`config.mk`:
```
export PLATFORM = ihp-sg13g2
export DESIGN_NAME = segment_digit_renderer
export DESIGN_NICKNAME = d
export VERILOG_FILES = /design/src/rtl/segment_digit_renderer.sv
export SDC_FILE = /design/constraint.sdc
export NUM_CORES = 1
export LEC_CHECK = 0
export ABC_AREA = 1
export BUFFER_PORTS_ARGS = -buffer_cell sg13g2_buf_2
export CAP_MARGIN = 30
export CELL_PAD_IN_SITES_DETAIL_PLACEMENT = 0
export CELL_PAD_IN_SITES_GLOBAL_PLACEMENT = 2
export CORE_MARGIN = 18
export CORE_UTILIZATION = 29
export CTS_CLUSTER_SIZE = 4
export DETAILED_ROUTE_END_ITERATION = 16
export PLACE_DENSITY = 0.66
export SLEW_MARGIN = 20
export SYNTH_ARGS = -nofsm -noshare
export SYNTH_HDL_FRONTEND = slang
export SYNTH_SLANG_ARGS = --single-unit
export TNS_END_PERCENT = 1
```
`constraint.sdc`:
```
create_clock -name clk -period 1.4 [get_ports clk]
set_clock_uncertainty 0.05 [all_clocks]
set_input_delay 0.07 -clock clk [delete_from_list [all_inputs] [get_ports clk]]
set_output_delay 0.07 -clock clk [all_outputs]
set_load 0.01 [all_outputs]
```
`src/rtl/segment_digit_renderer.sv`:
```
// segment_digit_renderer
// Streams one on/off bit per pixel for a row of seven-segment digits.
// Digit values and masks are latched once per frame so the picture never tears.
// Fixed two-stage pipeline: stage 1 locates the pixel inside a digit cell,
// stage 2 decodes the segment and applies blank and blink.
module segment_digit_renderer #(
  parameter int SCREEN_WIDTH  = 640,
  parameter int SCREEN_HEIGHT = 480,
  parameter int COORD_W       = 10,
  parameter int NUM_DIGITS    = 8,
  parameter int DIGIT_WIDTH   = SCREEN_WIDTH / (2 * NUM_DIGITS),
  parameter int DIGIT_HEIGHT  = 2 * DIGIT_WIDTH,
  parameter int THICK         = DIGIT_WIDTH / 10,
  parameter int ORIGIN_X      = DIGIT_WIDTH / 2,
  parameter int ORIGIN_Y      = (SCREEN_HEIGHT - DIGIT_HEIGHT) / 2,
  parameter int BLINK_FRAMES  = 30
) (
  input  logic                    clk,
  input  logic                    rst_n,
  input  logic                    frame_start,
  input  logic                    pixel_valid,
  input  logic [COORD_W-1:0]      pixel_x,
  input  logic [COORD_W-1:0]      pixel_y,
  input  logic [4*NUM_DIGITS-1:0] digits,
  input  logic [NUM_DIGITS-1:0]   blank_mask,
  input  logic [NUM_DIGITS-1:0]   blink_mask,
  output logic                    pixel_on,
  output logic                    pixel_on_valid
);

  localparam int PITCH = 2 * DIGIT_WIDTH;
  localparam int KW    = (NUM_DIGITS > 1) ? $clog2(NUM_DIGITS) : 1;
  localparam int FW    = (BLINK_FRAMES > 1) ? $clog2(BLINK_FRAMES) : 1;

  localparam logic [COORD_W-1:0] ORIGIN_X_C = COORD_W'(ORIGIN_X);
  localparam logic [COORD_W-1:0] ORIGIN_Y_C = COORD_W'(ORIGIN_Y);
  localparam logic [COORD_W-1:0] SPAN_C     = COORD_W'(PITCH * NUM_DIGITS);
  localparam logic [COORD_W-1:0] DW_C       = COORD_W'(DIGIT_WIDTH);
  localparam logic [COORD_W-1:0] DH_C       = COORD_W'(DIGIT_HEIGHT);
  localparam logic [COORD_W-1:0] THICK_C    = COORD_W'(THICK);
  localparam logic [COORD_W-1:0] BOT_C      = COORD_W'(DIGIT_HEIGHT - THICK);
  localparam logic [COORD_W-1:0] RIGHT_C    = COORD_W'(DIGIT_WIDTH - THICK);
  localparam logic [COORD_W-1:0] HALF_C     = COORD_W'(DIGIT_HEIGHT / 2);
  localparam logic [COORD_W-1:0] MID_LO_C   = COORD_W'(DIGIT_HEIGHT / 2 - THICK / 2);
  localparam logic [COORD_W-1:0] MID_HI_C   = COORD_W'(DIGIT_HEIGHT / 2 + THICK / 2);
  localparam logic [FW-1:0]      LAST_FR_C  = FW'(BLINK_FRAMES - 1);

  // Per-frame shadow copies of the display inputs and the blink state
  logic [4*NUM_DIGITS-1:0] digits_q, digits_d;
  logic [NUM_DIGITS-1:0]   blank_q, blank_d;
  logic [NUM_DIGITS-1:0]   blink_q, blink_d;
  logic [FW-1:0]           frame_cnt_q, frame_cnt_d;
  logic                    blink_phase_q, blink_phase_d;

  // Stage 1 registers
  logic                    s1_valid_q, s1_valid_d;
  logic                    s1_inside_q, s1_inside_d;
  logic [KW-1:0]           s1_k_q, s1_k_d;
  logic [COORD_W-1:0]      s1_lx_q, s1_lx_d;
  logic [COORD_W-1:0]      s1_ly_q, s1_ly_d;

  // Stage 2 (output) registers
  logic                    pixel_on_q, pixel_on_d;
  logic                    pixel_on_valid_q, pixel_on_valid_d;

  logic [COORD_W-1:0]      dx;
  logic [3:0]              cur_digit;
  logic [6:0]              seg_lit;
  logic [6:0]              seg_geom;

  // Latch display inputs on frame_start and advance the blink counter
  always_comb begin
    digits_d      = digits_q;
    blank_d       = blank_q;
    blink_d       = blink_q;
    frame_cnt_d   = frame_cnt_q;
    blink_phase_d = blink_phase_q;
    if (frame_start) begin
      digits_d = digits;
      blank_d  = blank_mask;
      blink_d  = blink_mask;
      if (frame_cnt_q == LAST_FR_C) begin
        frame_cnt_d   = '0;
        blink_phase_d = ~blink_phase_q;
      end else begin
        frame_cnt_d = frame_cnt_q + FW'(1);
      end
    end
  end

  // Stage 1: find the digit cell and the local coordinates inside it
  always_comb begin
    s1_valid_d = pixel_valid;
    dx         = pixel_x - ORIGIN_X_C;
    s1_k_d     = '0;
    s1_lx_d    = dx;
    for (int i = 1; i < NUM_DIGITS; i++) begin
      if (dx >= COORD_W'(i * PITCH)) begin
        s1_k_d  = KW'(i);
        s1_lx_d = dx - COORD_W'(i * PITCH);
      end
    end
    s1_ly_d     = pixel_y - ORIGIN_Y_C;
    s1_inside_d = pixel_valid && (pixel_x >= ORIGIN_X_C) && (dx < SPAN_C) &&
                  (s1_lx_d < DW_C) && (pixel_y >= ORIGIN_Y_C) && (s1_ly_d < DH_C);
  end

  // Stage 2: decode the digit, test segment geometry, apply blank and blink
  always_comb begin
    cur_digit = digits_q[4*s1_k_q +: 4];
    case (cur_digit)
      4'd0:    seg_lit = 7'b1111110;
      4'd1:    seg_lit = 7'b0110000;
      4'd2:    seg_lit = 7'b1101101;
      4'd3:    seg_lit = 7'b1111001;
      4'd4:    seg_lit = 7'b0110011;
      4'd5:    seg_lit = 7'b1011011;
      4'd6:    seg_lit = 7'b1011111;
      4'd7:    seg_lit = 7'b1110000;
      4'd8:    seg_lit = 7'b1111111;
      4'd9:    seg_lit = 7'b1111011;
      default: seg_lit = 7'b0000000;
    endcase
    seg_geom[6] = (s1_ly_q < THICK_C);
    seg_geom[5] = (s1_lx_q >= RIGHT_C) && (s1_ly_q < HALF_C);
    seg_geom[4] = (s1_lx_q >= RIGHT_C) && (s1_ly_q >= HALF_C);
    seg_geom[3] = (s1_ly_q >= BOT_C);
    seg_geom[2] = (s1_lx_q < THICK_C) && (s1_ly_q >= HALF_C);
    seg_geom[1] = (s1_lx_q < THICK_C) && (s1_ly_q < HALF_C);
    seg_geom[0] = (s1_ly_q >= MID_LO_C) && (s1_ly_q < MID_HI_C);
    pixel_on_valid_d = s1_valid_q;
    pixel_on_d = s1_valid_q && s1_inside_q && (|(seg_lit & seg_geom)) &&
                 !blank_q[s1_k_q] && !(blink_q[s1_k_q] && blink_phase_q);
  end

  // All state registers, cleared asynchronously
  always_ff @(posedge clk or negedge rst_n) begin
    if (!rst_n) begin
      digits_q         <= '1;
      blank_q          <= '0;
      blink_q          <= '0;
      frame_cnt_q      <= '0;
      blink_phase_q    <= 1'b0;
      s1_valid_q       <= 1'b0;
      s1_inside_q      <= 1'b0;
      s1_k_q           <= '0;
      s1_lx_q          <= '0;
      s1_ly_q          <= '0;
      pixel_on_q       <= 1'b0;
      pixel_on_valid_q <= 1'b0;
    end else begin
      digits_q         <= digits_d;
      blank_q          <= blank_d;
      blink_q          <= blink_d;
      frame_cnt_q      <= frame_cnt_d;
      blink_phase_q    <= blink_phase_d;
      s1_valid_q       <= s1_valid_d;
      s1_inside_q      <= s1_inside_d;
      s1_k_q           <= s1_k_d;
      s1_lx_q          <= s1_lx_d;
      s1_ly_q          <= s1_ly_d;
      pixel_on_q       <= pixel_on_d;
      pixel_on_valid_q <= pixel_on_valid_d;
    end
  end

  assign pixel_on       = pixel_on_q;
  assign pixel_on_valid = pixel_on_valid_q;

endmodule

```
Yosys cells after proc, flatten, opt, wreduce, memory -nomap -nowiden:

Memory sizes are Yosys's and may differ from the RTL's.
Index checks and enable logic that the tools add are counted.

* output and inout bits: 2
* memory bits (writable): 0
* logic and storage cells: 86
* latch bits: 0
* memory bits (read-only): 112
* memories kept: 1
* input bits: 72
* flip-flop bits (word level): 81

Memory list
* (name not given): words 16, bits a word 7, read ports 1, clocked after memory_dff 0, wr ports 0, line 111 `case (cur_digit)`

* $mul: 0
* shift-type cells: 1
* div/mod/pow operators: 0
* multiplexer cells: 19
* $lt $le $gt $ge: 21
* reduce and logical (&&, ||, !) cells: 19
* add/sub/neg operators: 10
* equal/unequal tests: 1
* bitwise logic cells: 2

Operator list (number)
* $mux W10: 7
* $shiftx A32 B6 Y4: 1
* $ge A10 B6 Y1 const B: 3
* $ge A10 B8 Y1 const B: 3
* $ge A10 B9 Y1 const B: 3
* $lt A10 B6 Y1 const B: 3
* $sub A10 B8 Y10 const B: 3
* $sub A10 B9 Y10 const B: 3
* $ge A10 B7 Y1 const B: 2
* $lt A10 B3 Y1 const B: 2
* $mux W3: 6
* $logic_and A1 B1 Y1: 15
* $ge A10 B10 Y1 const B: 1
* $ge A10 B5 Y1 const B: 1
* $lt A10 B10 Y1 const B: 1
* $lt A10 B7 Y1 const B: 1
* $sub A10 B10 Y10 const B: 1
* $sub A10 B5 Y10 const B: 1
* $sub A10 B7 Y10 const B: 1
* $and A7 B7 Y7: 1
* $reduce_or A7 Y1: 1
* $bmux W1 S3: 2
* $add A5 B1 Y5 const B: 1
* $eq A5 B5 Y1 const B: 1
* 6 further kinds: 9

Depth between registers and ports, before layout:

Gate-level depths: netlist of run 1.

* depth after elaboration: 13
* gate-level depth with buffers: 19

Worst setup path after synthesis of run 1:

Ideal clock, no wire load.

* path type: input -> register
* start point: in pixel_x[3]
* end point: reg s1_inside_q
* stages on the path: 16
* required time: 1.233 ns
* setup slack: 0.008 ns
* library setup time: 0.117 ns
* arrival time: 1.225 ns
* path through: nor2_2 -> nor2b_2 -> nor3_2 -> nand3_1 -> buf_4 -> xnor2_1 -> o21ai_1 -> inv_2 -> a21oi_2 -> nand2_2 -> nand2_2 -> nand2_2 -> nand2_2 -> nand2_2 -> nor2_2 -> nor2_2

* cells in the longest elaborated chain, start to end: 13
* elaborated cells on any way between the ends: 30
* classes of those cells: add/sub: 8; order compare: 10; mux: 7; reduce/logical: 5

Ends and longest elaborated chain
* start, declared: line 22 `input logic [COORD_W-1:0] pixel_x,`
* $sub A10 B5 Y10: line 94 `dx = pixel_x - ORIGIN_X_C;`
* $sub A10 B7 Y10 / $ge A10 B7 Y1 (equally long branches): line 100, 98
* $mux W10 (7 in a row): line 98 `if (dx >= COORD_W'(i * PITCH)) begin`
* $lt A10 B6 Y1: line 105 `(s1_lx_d < DW_C) && (pixel_y >= ORIGIN_Y_C) && (s1_ly_d < DH_C);`
* $logic_and A1 B1 Y1 *: line 104 `s1_inside_d = pixel_valid && (pixel_x >= ORIGIN_X_C) && (dx < SPAN_C) &&`
* $logic_and A1 B1 Y1 * (2 in a row): line 105
* net s1_inside_d: line 57 `logic s1_inside_q, s1_inside_d;`
* end signal, assigned: line 158 `s1_inside_q <= s1_inside_d;`
* end, declared: line 57

Mark *: on every way through the listed nets, which the timed path passes. The rest lies on a longest branch.
A chain may end at the register's enable or synchronous reset.

Final worst setup path of run 1:

* start point: reg s1_k_q[2]
* end point: reg pixel_on_q, in the netlist pixel_on

* cells in the longest elaborated chain, start to end: 7
* elaborated cells on any way between the ends: 14
* classes of those cells: shift: 1; mux: 4; bitwise: 1; reduce/logical: 7; memory: 1

Ends and longest elaborated chain
* start, declared: line 58 `logic [KW-1:0] s1_k_q, s1_k_d;`
* start signal, assigned: line 159 `s1_k_q <= s1_k_d;`
* $shiftx A32 B6 Y4: line 110 `cur_digit = digits_q[4*s1_k_q +: 4];`
* $mem_v2 Z16 W7
* $and A7 B7 Y7: line 132 `pixel_on_d = s1_valid_q && s1_inside_q && (|(seg_lit & seg_geom)) &&`
* $reduce_or A7 Y1: line 132
* $logic_and A1 B1 Y1 (2 in a row): line 132
* $logic_and A1 B1 Y1 *: line 133 `!blank_q[s1_k_q] && !(blink_q[s1_k_q] && blink_phase_q);`
* net pixel_on_d: line 63 `logic pixel_on_q, pixel_on_d;`
* end signal, assigned: line 162 `pixel_on_q <= pixel_on_d;`
* end, declared: line 63

Mark *: on every way through the listed nets, which the timed path passes. The rest lies on a longest branch. The select of a mux whose other input is x is not followed.

==> results.cfg, run 1 <==
[run_status]
outcome = finished, violations left
violations = max-fanout violations, negative setup slack

[floorplan]
die_area_um2 = 37900
die_height_um = 195
core_area_um2 = 24500
num_rows = 41
num_io_pins = 74
die_w_um = 195
start_util = 0.298
taps = 0

[timing]
setup_ws_ps = -12.4
clock.fmax_mhz = 708
rsz0062_at_grt = true
max_slew_margin = 0.907
setup_viol = 1
post-route-period-util = 1.01
finalMaxSlewViolations = 0
finalHoldViolCount = 0
drv_fanout = 1
final.setup.tns_ps = -12.4
min_period_ps = 1410
worst_pin_slew_ps = 233

[clock_network]
cts.clk_slew.worst_paths_ps = 30
root_buffer = buf_8
htreeDepth = 4
numCtsBuffers = 17
cts_sinks = 77
clock_latency_ps = 290
cts_tree = done
cts_buffer_depth = 2

[placed_design]
io_buffer_count = 70
dp_slack_ps = -181
finalWeightedCongestion = 0.486
placed_area_um2 = 8590
dpl.hpwl_um = 12100

[routing]
vias = 3819
drc = 0
drt_iter0_drc = 123
wl_um = 15300
dr.pass1.iters = 4
antenna_left = 0
wl_per_cell_um = 20.9
viasPerCell = 5.22

[power]
p_seq_frac = 0.488
power_switching_mw = 1.34
netSwitchingFraction = 0.197
p_clk_frac = 0.357
total_power_mw = 6.81
powerDensity_nw_per_um2 = 647
p_int_mw = 5.47
share_comb_of_total_power = 0.155
ir_worst_vdd_mv = 8.15
p_leak_nw = 942

[worst_setup_path]
worstRegToRegCells = 11
regToRegStartpoint = s1_k_q[2]
worst_ep_arrival_time_ps = 1540
cpMaxStageDelayCell = dfrbpq_2
rrSetupSlack_ps = -10
slowest_delay_ps = 210
crit_type = flop to flop
worstReg2RegEnd = pixel_on
endpoint_kind = flop
startpoint_type = flop
cp.required_ps = 1530
cp-startpoint = s1_k_q[2]
cp_max_fo = 8
crit_path_cell_trace = buf_8 -> mux2_1 -> o21ai_1 -> a21oi_2 -> nor2_2 -> nand2_2 -> a22oi_1 -> nand2b_1 -> nand3_1 -> a21oi_1 -> nor2b_1

[synth]
synth.most_common_cell = dfrbpq_1
synthesis.area_um2 = 7300
synth_area_leaders = dfrbpq_1 (52%), a21oi_1 (8.6%), nand2_1 (7.0%)
yosys_warnings = 1
synth_top_area_frac = 0.517
synthCells = 488
synth-compound-area-share = 0.139
synth_flop_cell = dfrbpq_1
yosysSeqAreaShare = 0.517
ys_seq_elements = 77
avgSynthCellArea_um2 = 15.0
yosys.area.top_type = dfrbpq_1
ys_types = 25
synth-simple-area-share = 0.220
yosys-mux-area-fraction = 0.0274
syn_nets = 560
synth_common_cells = dfrbpq_1 (77), nand2_1 (70), a21oi_1 (69)
synth_comb_area_leader = simple AND/OR/NAND/NOR gates
synth-xor-area-share = 0.0298

[final_layout]
fin_area_um2 = 10500
area_growth_pct = 44.4
diodes = 0
layout-drive-gt1-share = 0.198
final_nets = 802
fill_cells = 1535

[grt]
grt_max_degree = 17
grt_pass1_vias = 4155
grt_usage = 0.0558
grt_pass1_wl_um = 24800
antenna_found_initial = 0
overflow = 0

[hold_path]
min_from = pixel_x[3]
min_to = s1_lx_q[3]
hold_path_depth = 3
hold_class = input port to flop

[run]
cap_viol_max_count = 0
## flip-flops by register name, indices dropped and copies added, names as in the netlist
| register | flops |
|---|---|
| digits_q | 32 |
| s1_ly_q | 9 |
| blank_q | 8 |
| blink_q | 8 |
| s1_lx_q | 7 |
| frame_cnt_q | 5 |
| s1_k_q | 3 |
| blink_phase_q | 1 |
| pixel_on | 1 |
| pixel_on_valid | 1 |
| pixel_on_valid_d | 1 |
| s1_inside_q | 1 |
## cell type report
cell class              instances  area (um^2)  area share
flip-flops and latches         77         3780       0.358
multi-input cells             329         3080       0.292
repair buffers                240         2550       0.242
clock buffers                  17          749      0.0711
inverters                      65          361      0.0343
clock inverters                 3         16.3     0.00155
## worst max path at each step
stage	endpoint	slack, ps	cells past startpoint
final	pixel_on	-10	11
after global routing	pixel_on	-140	13
after CTS	pixel_on	-40	11
after detailed placement	pixel_on	-180	11
after global placement	pixel_on	-130	11
after floorplan	s1_inside_q	8	16
## through the flow
stage               cells   util  hold WS [ps]
floorplan             488      -          52.2
global placement      644  0.351           121
detailed placement    644  0.351           113
CTS                   730  0.429          23.8
global route          731  0.430          32.3
finish                731  0.430          29.3
## what timing repair did
item,CTS,global route
pin swaps,5,6
resized for setup,12,8
setup endpoints to repair,1,1
endpoints found under the hold margin,62,0
hold buffers,65,0
setup buffers,1,1
## placed cells by master (no fill, tap or decap), drive strengths merged, types with 14 or more instances in the layout
cell / count
buf: 192
nand2: 85
dfrbpq: 77
a21oi: 70
inv: 68
dlygate4sd3: 65
nor2: 53
o21ai: 34
nand3: 31
nor3: 14
## power groups by stage
stage / sequential [mW] / combinational [mW] / clock [mW]
2_1_floorplan: 3.32 / 0.563 / 0
3_3_place_gp: 3.34 / 0.902 / 0
3_5_place_dp: 3.34 / 0.907 / 0
4_1_cts: 3.32 / 1.05 / 2.48
5_1_grt: 3.34 / 1.20 / 2.57
6_report: 3.32 / 1.06 / 2.43
## worst max-delay path, delay by kind of cell (launching register included)
kind            cells  cell delay [ps]
mux                 1              170
flops               1              210
compound gates      4              390
simple gates        5              390
buf+inv             1               90
## layer usage
layer	wire, um	vias up	track usage
Metal5	0	-	0
Metal4	190	0	0
Metal3	6590	21	0.0900
Metal2	8490	1668	0.139
Metal1	-	2130	-
## cell families after synthesis
family / count (synthesis)
AOI/OAI and AO/OA: 109
xor gates and xnor gates: 15
buffers and inverters: 82
DFF: 77
muxes: 11
and+or+nand+nor: 194
Power figures use the tool's default switching activity.
==> run 2, diff against run 1 <==
--- a/config.mk
+++ b/config.mk
@@ -6,7 +6,6 @@
 export NUM_CORES = 1
 export LEC_CHECK = 0
 export ABC_AREA = 1
-export BUFFER_PORTS_ARGS = -buffer_cell sg13g2_buf_2
 export CAP_MARGIN = 30
 export CELL_PAD_IN_SITES_DETAIL_PLACEMENT = 0
 export CELL_PAD_IN_SITES_GLOBAL_PLACEMENT = 2
@@ -14,7 +13,8 @@
 export CORE_UTILIZATION = 29
 export CTS_CLUSTER_SIZE = 4
 export DETAILED_ROUTE_END_ITERATION = 16
-export PLACE_DENSITY = 0.66
+export DONT_BUFFER_PORTS = 1
+export PLACE_DENSITY = 0.61
 export SLEW_MARGIN = 20
 export SYNTH_ARGS = -nofsm -noshare
 export SYNTH_HDL_FRONTEND = slang
==> run 2 against run 1 <==
Against the previous run:
- the run ends with negative hold slack, max-fanout violations, negative setup slack unresolved
- critical path type unchanged
- clock power hardly changed
- sequential power barely moved
- combinational power barely moved
- worst hold slack worse by 200 ps
==> results.cfg, run 2 (same netlist as run 1, synthesis figures left out) <==
[floorplan]
taps = 0
num_io_pins = 74
die_w_um = 195
die_height_um = 195
die_area_um2 = 37900
start_util = 0.298
num_rows = 41
core_area_um2 = 24500

[clock_network]
htreeDepth = 4
root_buffer = buf_8
cts_tree = done
cts_sinks = 77
clock_latency_ps = 300
cts_buffer_depth = 2
cts.clk_slew.worst_paths_ps = 30
numCtsBuffers = 17

[final_layout]
top_regs = digits_q x32, s1_ly_q x9
largest_reg_flops = 32
diodes = 0
mostFrequentLayoutCell = dlygate4sd3_1
area_growth_pct = 43.5
final_cell_mix = dlygate4sd3_1 (121), dfrbpq_1 (76), nand2_1 (67), a21oi_1 (65), inv_1 (64)
regMostFlops = digits_q
final_nets = 743
fill_cells = 1504
layout-drive-gt1-share = 0.106

[grt]
grt_pass1_vias = 3925
grt_max_degree = 91
overflow = 0
antenna_found_initial = 0
use_metal3 = 0.0861
grt_pass1_wl_um = 24700
grt_usage = 0.0560
busiest_layer = Metal2
grtUsagemetal4 = 0.000116
use_metal2 = 0.145

[placed_design]
finalWeightedCongestion = 0.485
io_buffer_count = 0
dpl.hpwl_um = 10700

[run_status]
outcome = finished, violations left
violations = negative hold slack, max-fanout violations, negative setup slack

[timing]
min_period_ps = 1470
max_slew_margin = 0.912
setup_viol = 1
setup_ws_ps = -73.2
clock.fmax_mhz = 679
worst_pin_slew_ps = 220
post-route-period-util = 1.05
finalMaxSlewViolations = 0
final.setup.tns_ps = -73.2
rsz0062_at_grt = true
finalHoldViolCount = 78
hold_ws_ps = -172
drv_fanout = 1

[power]
powerDensity_nw_per_um2 = 655
ir_worst_vdd_mv = 7.19
total_power_mw = 6.85
p_leak_nw = 956

[worst_setup_path]
worst_ep_arrival_time_ps = 1590
endpoint_kind = flop
cp.required_ps = 1520
startpoint_type = flop
cp_max_fo = 5
crit_type = flop to flop

[routing]
wl_metal2_um = 9140
antenna_left = 0
wl_per_cell_um = 23.5
viasPerCell = 5.58
drc = 0
drt_iter0_drc = 198
wl_metal4_um = 185
wl_um = 15800
dr.pass1.iters = 4
metal3_length_um = 6480
vias = 3753

[run]
cap_viol_max_count = 0

[hold_path]
hold_class = input port to asynchronous set/reset pin
run 2: per-layer routing:
metal,part of all wire,vias to the layer above
Metal4,0.012,0
Metal3,0.41,33
Metal1,-,2004
Metal2,0.58,1716
Metal5,0,-
run 2: final timing paths:
path	slack [ps]	start	endpoint	depth (start not counted)
hold reg to reg	190	pixel_on_valid_d	pixel_on_valid	0
setup / recovery	-70	s1_k_q[2]	pixel_on	15
hold / removal	-170	rst_n	digits_q[19]	0
setup reg to reg	-70	s1_k_q[2]	pixel_on	15
min in group clk	-10	pixel_valid	s1_inside_q	6
max in group asynchronous	1410	rst_n	blank_q[3]	0
run 2: power breakdown:
group	internal [mW]	switching (mW)
Combinational	0.577	0.506
Clock	1.71	0.727
Sequential	3.24	0.0833
run 2: through the flow:
step | cell area [um^2] | hold slack (ps) | setup WS, ps | utilization | cells
2_1_floorplan | 7300 | 52.2 | 8.22 | - | 488
5_1_grt | 10500 | -164 | -170 | 0.428 | 672
3_5_place_dp | 7630 | 52.4 | -150 | 0.312 | 528
4_1_cts | 10200 | -164 | -47.3 | 0.419 | 661
3_3_place_gp | 7630 | 52.6 | -155 | 0.312 | 528
6_report | 10500 | -172 | -73.2 | 0.428 | 672
run 2: repair_timing:
action / 4_1_cts / 5_1_grt
pin swaps: 5 / 4
resized for setup: 6 / 11
setup endpoints to repair: 1 / 2
hold buffers: 111 / 10
setup buffers: 2 / 1
endpoints found under the hold margin: 141 / 84
gates cloned: 0 / 0
run 2: area by class of cell:
type | count | area (um^2) | area share
clock inverter | 3 | 16.3 | 0.00156
multi-input combinational | 329 | 3090 | 0.295
clock buffer | 17 | 749 | 0.0716
timing repair buffer | 181 | 2480 | 0.237
sequential | 77 | 3770 | 0.361
inverter | 65 | 361 | 0.0345
run 2: critical path, cell delays in order, from the launching register on:
cell,delay (ps)
dfrbpq_2,200
buf_8,90
buf_4,80
a21oi_1,80
o21ai_1,60
nand2_1,40
a21o_1,80
nand2_1,110
buf_1,100
nor3_2,140
nor2_2,60
o21ai_1,50
nand2_1,70
nand3_1,60
a21oi_2,30
nor2b_1,50
==> run 3, diff against run 2 <==
--- a/config.mk
+++ b/config.mk
@@ -14,7 +14,7 @@
 export CTS_CLUSTER_SIZE = 4
 export DETAILED_ROUTE_END_ITERATION = 16
 export DONT_BUFFER_PORTS = 1
-export PLACE_DENSITY = 0.61
+export PLACE_DENSITY = 0.58
 export SLEW_MARGIN = 20
 export SYNTH_ARGS = -nofsm -noshare
 export SYNTH_HDL_FRONTEND = slang
==> constraint.sdc (replaced) <==
create_clock -name clk -period 1.9 [get_ports clk]
set_clock_uncertainty 0.05 [all_clocks]
set_input_delay 0.095 -clock clk [delete_from_list [all_inputs] [get_ports clk]]
set_output_delay 0.095 -clock clk [all_outputs]
set_load 0.01 [all_outputs]
==> run 3 against run 2 <==
Against the previous run:
- the run ends with max-fanout violations unresolved
- design area down 7.0%
- core utilization is 3.0 points lower
- worst hold slack improved by 170 ps
- flip-flop and latch count unchanged
- via count down 6.9%
- first-iteration DRC count grew 9.1%
- maximum frequency is 11% lower
- setup slack improved by 330 ps
- sequential power shrank 26%
- routed wire length shrank 2.1%
- non-clock buffer count is 64 lower
==> results.cfg, run 3 (same netlist as run 1, synthesis figures left out) <==
[clock_network]
cts_buffer_depth = 2
clock_latency_ps = 300
cts_sinks = 77
cts_tree = done
htreeDepth = 4
numCtsBuffers = 17
root_buffer = buf_8
cts.clk_slew.worst_paths_ps = 30

[timing]
drv_fanout = 3
setup_viol = 0
post-route-period-util = 0.867
rsz0062_at_grt = false
min_period_ps = 1650
finalHoldViolCount = 0
max_slew_margin = 0.816
worst_pin_slew_ps = 461
finalMaxSlewViolations = 0
clock.fmax_mhz = 607
final.setup.tns_ps = 0
setup_ws_ps = 253

[grt]
grtUsagemetal4 = 0
use_metal2 = 0.135
busiest_layer = Metal2
overflow = 0
grt_pass1_vias = 3793
grt_pass1_wl_um = 24400
antenna_found_initial = 0
grt_usage = 0.0559
use_metal3 = 0.0934
grt_max_degree = 78

[worst_setup_path]
cpMaxStageDelayCell = dfrbpq_2
crit_path_cell_trace = buf_2 -> buf_1 -> a21oi_1 -> o21ai_1 -> nand3_1 -> nand2_1 -> nand2_1 -> inv_1 -> nand2_1 -> nand2_1 -> nand3_1 -> nand3_1 -> a21oi_1 -> nor2b_1
slowest_delay_ps = 240
cp.required_ps = 2030
cp_common_cell = nand2_1
startpoint_type = flop
cp_max_fo = 8
crit_type = flop to flop
endpoint_kind = flop
worst_ep_arrival_time_ps = 1770
cp-startpoint = s1_k_q[2]
regToRegStartpoint = s1_k_q[2]

[placed_design]
dpl.hpwl_um = 10500
finalWeightedCongestion = 0.506
io_buffer_count = 0
dp_slack_ps = 135

[final_layout]
final_cell_mix = dlygate4sd3_1 (100), dfrbpq_1 (76), nand2_1 (70), a21oi_1 (69), inv_1 (66)
ff_latch_area_um2 = 3770
fill_cells = 1537
final_nets = 679
diodes = 0
regMostFlops = digits_q
layout-drive-gt1-share = 0.0822
mostFrequentLayoutCell = dlygate4sd3_1
largest_reg_flops = 32
area_growth_pct = 33.4
top_regs = digits_q x32, s1_ly_q x9
multi_input_comb_area_um2 = 3030

[routing]
drt_iter0_drc = 216
vias = 3494
dr.pass1.iters = 4
wl_per_cell_um = 25.4
drc = 0
viasPerCell = 5.75
wl_um = 15500
antenna_left = 0

[floorplan]
die_area_um2 = 37900
num_rows = 41
die_w_um = 195
taps = 0
die_height_um = 195
num_io_pins = 74
core_area_um2 = 24500
start_util = 0.298

[power]
ir_worst_vdd_mv = 5.68
powerDensity_nw_per_um2 = 509
p_leak_nw = 991

[run_status]
violations = max-fanout violations
outcome = finished, violations left

[run]
cap_viol_max_count = 0

[hold_path]
hold_class = input port to asynchronous set/reset pin
[run 3: cell types whose count changed in the layout (fill, tap and decap cells not counted), sizes merged]
cell         before  now
dlygate4sd3     121  100
buf              77   34
[run 3: worst max-delay path: cells and delay by family, from the launching register on]
| kind | cells | cell delay, ps |
|---|---|---|
| AOI/OAI and AO/OA | 3 | 190 |
| DFF | 1 | 240 |
| buffers and inverters | 3 | 400 |
| and+or+nand+nor | 8 | 650 |
[run 3: path summary, 6_finish.rpt]
kind	depth (start not counted)	end	slack, ps
max	14	pixel_on	250
min	1	digits_q[29]	0.2
max reg2reg	14	pixel_on	250
min reg2reg	0	pixel_on_valid	160
max in group asynchronous	1	s1_ly_q[5]	1130
min in group clk	3	s1_lx_q[8]	20
[run 3: final cells by class]
type,instances,share of cell area
Clock buffer,17,0.0770
Sequential cell,77,0.388
Multi-Input combinational cell,329,0.312
Clock inverter,3,0.00168
Timing Repair Buffer,117,0.185
Inverter,65,0.0367
[run 3: metal layers]
layer   part of all wire  wire [um]
Metal2              0.53       8240
Metal3              0.46       7110
Metal4            0.0072        111
Metal5           0.00032          5
[run 3: per-stage QoR]
step / util / power (mW) / cells / hold WS [ps] / cell area, um^2
4_1_cts: 0.394 / 4.97 / 602 / -101 / 9640
3_3_place_gp: 0.297 / 2.97 / 483 / 77.7 / 7260
2_1_floorplan: - / 2.86 / 488 / 77.2 / 7300
3_5_place_dp: 0.297 / 2.98 / 483 / 77.5 / 7260
5_1_grt: 0.398 / 5.17 / 608 / 17.3 / 9740
6_report: 0.398 / 4.96 / 608 / 0.222 / 9740
[run 3: what timing repair did]
item | 4_1_cts | 5_1_grt
resized for setup | 0 | 1
setup buffers | 0 | 0
hold buffers | 99 | 2
hold endpoints to repair | 142 | 17
endpoints found under the setup margin | 0 | 1
[run 3: power breakdown]
| part | switching [mW] | total (mW) | internal [mW] |
|---|---|---|---|
| Combinational | 0.355 | 0.700 | 0.345 |
| Sequential | 0.0654 | 2.45 | 2.39 |
| Clock | 0.541 | 1.81 | 1.26 |
| Total | 0.962 | 4.96 | 4.00 |
